--- config.mk ---
export PLATFORM = asap7
export DESIGN_NAME = multi_clock_divider
export DESIGN_NICKNAME = d
export VERILOG_FILES = /design/src/rtl/clkdiv_pkg.sv /design/src/rtl/clock_divider_channel.sv /design/src/rtl/multi_clock_divider.sv
export SDC_FILE = /design/constraint.sdc
export NUM_CORES = 1
export LEC_CHECK = 0
export BUFFER_PORTS_ARGS = -buffer_cell BUFx2_ASAP7_75t_R
export CORE_ASPECT_RATIO = 0.6
export CORE_UTILIZATION = 60
export CORNER = TC
export DETAILED_ROUTE_END_ITERATION = 7
export GPL_ROUTABILITY_DRIVEN = 1
export PLACE_DENSITY_LB_ADDON = 0.2
export SYNTH_ARGS = -nofsm -noshare
export SYNTH_HDL_FRONTEND = slang
export SYNTH_SLANG_ARGS = --single-unit
--- constraint.sdc ---
# times in ps, capacitances in fF
create_clock -name Clock -period 558 [get_ports Clock]
set_input_delay 27.9 -clock Clock [delete_from_list [all_inputs] [get_ports Clock]]
set_output_delay 27.9 -clock Clock [all_outputs]
set_load 0.5 [all_outputs]
--- src/rtl/clkdiv_pkg.sv ---
// Shared constants for the multi-channel clock divider.
// Holds the default divide width/ratio, the channel limit and the width of
// the channel-select field, plus a small range-check helper.
package clkdiv_pkg;

    localparam int DIV_WIDTH_DEFAULT     = 10;
    localparam int DEFAULT_RATIO_DEFAULT = 4;
    localparam int MAX_CHANNELS          = 8;
    localparam int CHAN_IDX_WIDTH        = 3;

    typedef logic [CHAN_IDX_WIDTH-1:0] chanIdx_t;

    // True when a channel index addresses an instantiated channel.
    function automatic logic channelInRange(chanIdx_t idx, int unsigned channels);
        return 32'(idx) < channels;
    endfunction

endpackage

--- src/rtl/clock_divider_channel.sv ---
// One divider channel: counter, active/shadow ratio, pending flag and
// output decode. The active ratio only changes when the counter restarts
// at zero (period wrap, disabled, enable rise or sync), so a period is never
// cut short or stretched by a reload.
module clock_divider_channel
    import clkdiv_pkg::*;
#(
    parameter int DIV_WIDTH     = DIV_WIDTH_DEFAULT,
    parameter int DEFAULT_RATIO = DEFAULT_RATIO_DEFAULT
) (
    input  logic                 Clock,
    input  logic                 Reset,
    input  logic                 Enable,
    input  logic                 LoadStrobe,
    input  logic [DIV_WIDTH-1:0] LoadValue,
    input  logic                 SyncStrobe,
    output logic                 Pending,
    output logic                 ClockOut,
    output logic                 Tick
);

    logic [DIV_WIDTH-1:0] count;
    logic [DIV_WIDTH-1:0] ratio;
    logic [DIV_WIDTH-1:0] shadow;
    logic                 pending;
    logic                 running;

    logic [DIV_WIDTH-1:0] lastCount;
    logic [DIV_WIDTH-1:0] halfPoint;
    logic                 atWrap;
    logic                 restart;
    logic                 applyShadow;

    // Period boundary decode; running is the registered enable, so the first
    // enabled cycle shows count 0 and the first period is full length.
    always_comb begin
        lastCount   = ratio - DIV_WIDTH'(1);
        halfPoint   = lastCount >> 1;
        atWrap      = running && (count == lastCount);
        restart     = SyncStrobe || !Enable || !running || atWrap;
        applyShadow = pending && restart;
    end

    // Counter, ratio and shadow state.
    always_ff @(posedge Clock) begin
        if (Reset) begin
            count   <= '0;
            ratio   <= DIV_WIDTH'(DEFAULT_RATIO);
            shadow  <= DIV_WIDTH'(DEFAULT_RATIO);
            pending <= 1'b0;
            running <= 1'b0;
        end else begin
            running <= Enable;
            count   <= restart ? '0 : count + DIV_WIDTH'(1);
            if (applyShadow) begin
                ratio   <= shadow;
                pending <= 1'b0;
            end
            // A strobe only arrives while pending is clear, so it never
            // collides with applyShadow.
            if (LoadStrobe) begin
                shadow  <= LoadValue;
                pending <= 1'b1;
            end
        end
    end

    // Outputs decoded from registered state only.
    always_comb begin
        Pending  = pending;
        Tick     = running && (count == lastCount);
        ClockOut = running && (count > halfPoint);
    end

endmodule

--- src/rtl/multi_clock_divider.sv ---
// Multi-channel programmable clock divider.
// CHANNELS independent dividers share one ratio-load port; load decode and
// error reporting live here, per-channel counting in clock_divider_channel.
// Optional macro CLKDIV_SYNC_EN: when defined, Sync restarts every channel
// at count 0 and applies pending ratios; otherwise Sync is ignored.
module multi_clock_divider
    import clkdiv_pkg::*;
#(
    parameter int CHANNELS      = 2,
    parameter int DIV_WIDTH     = DIV_WIDTH_DEFAULT,
    parameter int DEFAULT_RATIO = DEFAULT_RATIO_DEFAULT
) (
    input  logic                      Clock,
    input  logic                      Reset,
    input  logic [CHANNELS-1:0]       Enable,
    input  logic                      Load,
    input  logic [CHAN_IDX_WIDTH-1:0] LoadChannel,
    input  logic [DIV_WIDTH-1:0]      LoadRatio,
    output logic                      LoadReady,
    output logic                      LoadError,
    input  logic                      Sync,
    output logic [CHANNELS-1:0]       ClockOut,
    output logic [CHANNELS-1:0]       Tick
);

    logic [CHANNELS-1:0]     channelPending;
    logic [CHANNELS-1:0]     loadStrobe;
    logic [MAX_CHANNELS-1:0] pendingAll;
    logic                    loadAccept;
    logic                    syncStrobe;

`ifdef CLKDIV_SYNC_EN
    assign syncStrobe = Sync;
`else
    logic unusedSync;
    assign unusedSync = Sync;
    assign syncStrobe = 1'b0;
`endif

    // Pending flags padded to the full index range so any LoadChannel value
    // can be looked up safely.
    always_comb begin
        pendingAll                 = '0;
        pendingAll[CHANNELS-1:0]   = channelPending;
    end

    // Load acceptance and per-channel write strobes.
    always_comb begin
        LoadReady  = channelInRange(LoadChannel, CHANNELS) && !pendingAll[LoadChannel];
        loadAccept = Load && LoadReady && (LoadRatio != '0);
    end

    // One-cycle error pulse for a rejected load.
    always_ff @(posedge Clock) begin
        if (Reset) begin
            LoadError <= 1'b0;
        end else begin
            LoadError <= Load && !loadAccept;
        end
    end

    for (genvar ch = 0; ch < CHANNELS; ch++) begin : gChannel
        // Route the shared load port to the addressed channel only.
        always_comb begin
            loadStrobe[ch] = loadAccept && (LoadChannel == CHAN_IDX_WIDTH'(ch));
        end

        clock_divider_channel #(
            .DIV_WIDTH     (DIV_WIDTH),
            .DEFAULT_RATIO (DEFAULT_RATIO)
        ) uChannel (
            .Clock      (Clock),
            .Reset      (Reset),
            .Enable     (Enable[ch]),
            .LoadStrobe (loadStrobe[ch]),
            .LoadValue  (LoadRatio),
            .SyncStrobe (syncStrobe),
            .Pending    (channelPending[ch]),
            .ClockOut   (ClockOut[ch]),
            .Tick       (Tick[ch])
        );
    end

endmodule
==> results.toml <==
[final_layout]
syn2layout_area_growth_pct = 4.00
layout.cell_area.non_filler_sq_um = 65.5
post-route-util_pct = 63.5
stdcell_count = 549
post_route_cells_drive_above_1_share_pct = 40.5
nets = 505
n_antenna_cell = 0

[critical_path]
timing.critical_path.from_type = "register"
critPathMostFrequentCell = "OR4x1_ASAP7_75t_R"
cp_top_family = "simple AND/OR/NAND/NOR gates"
cpMaxStageDelayCell = "DFFHQNx1_ASAP7_75t_R"
reg2regPathDepth = 7
worst-endpoint-required_ps = 530
timing.critical_path.arrival_ps = 456
reg2reg_capture_point = "gChannel[1].uChannel.ratio[6]$_SDFFE_PP0P_"
setup.worst_path.class = "register to output pin"
worstSetupStartpoint = "gChannel[1].uChannel.ratio[1]$_SDFFE_PP0P_"
longest_individual_stage_delay_on_the_worst_path_ps = 90
wp_depth = 8
worst_setup_path_endpoint = "ClockOut[1]"
crit_path_max_fanout = 10
end_kind = "output pin"
r2r_start = "gChannel[1].uChannel.ratio[1]$_SDFFE_PP0P_"
worst-r2r-setup-slack_ps = 135
crit_chain = "AND4x1, NAND2x1, XOR2x2, OAI22x1, OR4x1, OR4x1, OA211x2, BUFx2"
path_buf_inv = 1

[sta]
worst_clock_skew_ps = 3.66
slew_headroom_pct = 25.7
min_period_ps = 484
final.hold.worst_slack_ps = 6.15
post-route-period-util_pct = 86.7
setup_repair_after_global_routing_missed_its_margin = "no"
final-setup-viol-count = 0
final-max-slew-violation-count = 0
sum_of_negative_setup_slack_ps = 0
fin_ws_ps = 74.4
final_hold_viol_count = 0
max_freq_mhz = 2070
tightest_slew_ps = 238

[cts]
tritoncts_clock_tree = "done"
cts-buffers-inserted = 9
h-tree-depth = 3
cts_max_path_buffers = 2
clkLatencyLatePin_ps = 63
cts_post_setup_buffers_inserted = 0
clkTransAtPathRegs_ps = 22
cts_root_buffer = "BUFx4_ASAP7_75t_R"
cts_num_sinks = 65

[yosys]
syn_inst = 479
netlist_top_cells_count = "DFFHQNx1_ASAP7_75t_R, INVx1_ASAP7_75t_R, OA211x2_ASAP7_75t_R, XNOR2x2_ASAP7_75t_R, BUFx2_ASAP7_75t_R"
synth.net_count = 498
synth_cell_type_count = 40
async_reset_ff_share_pct = 0
synthTopCellsByArea = "DFFHQNx1_ASAP7_75t_R, XNOR2x2_ASAP7_75t_R, OA211x2_ASAP7_75t_R"
synth_top_area_cell = "DFFHQNx1_ASAP7_75t_R"
synth.yosys.warnings = 1
synth_flop_cell = "DFFHQNx1_ASAP7_75t_R"
post-synth-top-count-cell = "DFFHQNx1_ASAP7_75t_R"
synth.avg_cell_area_sq_um = 0.131
postSynthRegisterBits = 65
synth.cell_area_sq_um = 63.0
yosys.area.top_type_share_pct = 30.1
share_of_the_yosys_chip_area_belonging_to_registers_pct = 30.1

[placement]
place_ws_ps = 145
place.detailed.instances = 518
gp_routability_congestion = 0.569
port_buffers = 23
postPlaceCellArea_sq_um = 62.7
dp_hpwl_um = 812

[pwr]
total_power_uw = 273
powerDensity_mw_per_mm2 = 4170
power.ir.vdd_worst_v = 0.00138
power.static_leakage_nw = 65.9

[drt]
drt-total-wl_um = 1100
avgRoutedWirePerCell_um = 2.01
antenna_violating_nets_post_route = 0
vias = 4244
post-route-drc-count = 0
avgViaCountPerCell = 7.73
drt-initial-drc-count = 101
dr.pass1.iters = 4

[global_route]
grt.total_usage_pct = 9.27
globalRouteOverflowTotal = 0
grt_max_degree = 41
grt_pass1_wl_um = 1790
first_global_vias = 3747

[floorplan]
placementRows = 29
fp.coreArea_sq_um = 103
chipWidth_um = 15.2
floorplan.initialDensity_pct = 61.1
design.portCount = 25
dieArea_sq_um = 151
die_y_um = 9.94

[status]
run_status = "finished, final reports clean"

[hold_path]
worst_hold_path_type = "primary input to register"

[run]
max_cap_violations = 0
[placed cells by master (no fill, tap or decap), types with 4 or more instances in the layout]
cell / n
OAI22x1_ASAP7_75t_R: 4
NOR3x1_ASAP7_75t_R: 4
BUFx2_ASAP7_75t_R: 41
XOR2x2_ASAP7_75t_R: 17
NAND2x1_ASAP7_75t_R: 27
OA211x2_ASAP7_75t_R: 34
NOR2x1_ASAP7_75t_R: 10
AND4x1_ASAP7_75t_R: 4
AOI211x1_ASAP7_75t_R: 15
OR4x1_ASAP7_75t_R: 7
INVx1_ASAP7_75t_R: 38
BUFx4_ASAP7_75t_R: 9
OR2x2_ASAP7_75t_R: 5
OAI21x1_ASAP7_75t_R: 14
XNOR2x2_ASAP7_75t_R: 30
OA21x2_ASAP7_75t_R: 17
AOI21x1_ASAP7_75t_R: 12
AND3x1_ASAP7_75t_R: 27
DFFHQNx1_ASAP7_75t_R: 65
AO21x1_ASAP7_75t_R: 25
OR3x1_ASAP7_75t_R: 27
AND2x2_ASAP7_75t_R: 27
[worst register-to-register path: stages, from the launching register on]
cell and delay, ps:
DFFHQNx1_ASAP7_75t_R 90, AND4x1_ASAP7_75t_R 74, AND3x1_ASAP7_75t_R 43, XNOR2x2_ASAP7_75t_R 41, XNOR2x2_ASAP7_75t_R 33, OA31x2_ASAP7_75t_R 49
NOR2x2_ASAP7_75t_R 39, OA211x2_ASAP7_75t_R 47
[what timing repair did]
action	4_1_cts	5_1_grt
hold buffers	11	4
hold endpoints to repair	16	6
resized for setup	0	0
[area by class of cell]
type                    instances  area (sq um)
multi-input cells             334          38.7
fillers                       521          37.7
flip-flops and latches         65          19.0
repair buffers                 38          2.77
well taps                      58          1.69
clock buffers                  15          1.66
inverters                      38          1.66
clock inverters                 1        0.0729
[layer usage]
layer / up-vias / track usage (%) / wire length, um / part of all wire (%)
M7: - / 0 / 0 / 0
M6: 0 / 0 / 0 / 0
M5: 0 / 2.06 / 18 / 1.6
M4: 24 / 3.22 / 128 / 12
M3: 226 / 14.3 / 441 / 40
M2: 2313 / 26.1 / 515 / 47
M1: 1681 / - / - / -
[registers in the layout, summed over array words and instances (netlist names)]
| name | flops |
|---|---|
| gChannel.uChannel.count | 20 |
| gChannel.uChannel.ratio | 20 |
| gChannel.uChannel.shadow | 20 |
| gChannel.uChannel.Pending | 2 |
| gChannel.uChannel.running | 2 |
| LoadError | 1 |
[where the power goes]
| group | total, mW | internal (mW) | leakage [nW] | switching, mW |
|---|---|---|---|---|
| Clock | 0.103 | 0.0530 | 2.11 | 0.0496 |
| Combinational | 0.0268 | 0.0134 | 49.5 | 0.0134 |
| Sequential | 0.144 | 0.140 | 14.3 | 0.00312 |
[worst min path at each step]
stage / from / endpoint / slack, ps / cells past startpoint
floorplan: Load / LoadError$_SDFF_PP0_ / 30 / 1
global placement: Load / LoadError$_SDFF_PP0_ / 48 / 2
detailed placement: Load / LoadError$_SDFF_PP0_ / 49 / 2
CTS: LoadRatio[4] / gChannel[0].uChannel.shadow[4]$_SDFFE_PP0P_ / 0.3 / 2
global route: Reset / gChannel[0].uChannel.Pending$_SDFFE_PP0P_ / 5 / 2
finish: Reset / gChannel[0].uChannel.Pending$_SDFFE_PP0P_ / 6 / 2
[cell families after synthesis]
group                    synth area share, %
buffers and inverters                   8.47
AND/OR/NAND/NOR                         23.1
AO/OA/AOI/OAI                           25.7
flip-flops                              30.1
adder cells (fa/ha/maj)                0.625
XOR/XNOR                                12.0
No activity file was read; power rests on OpenSTA's default activity.
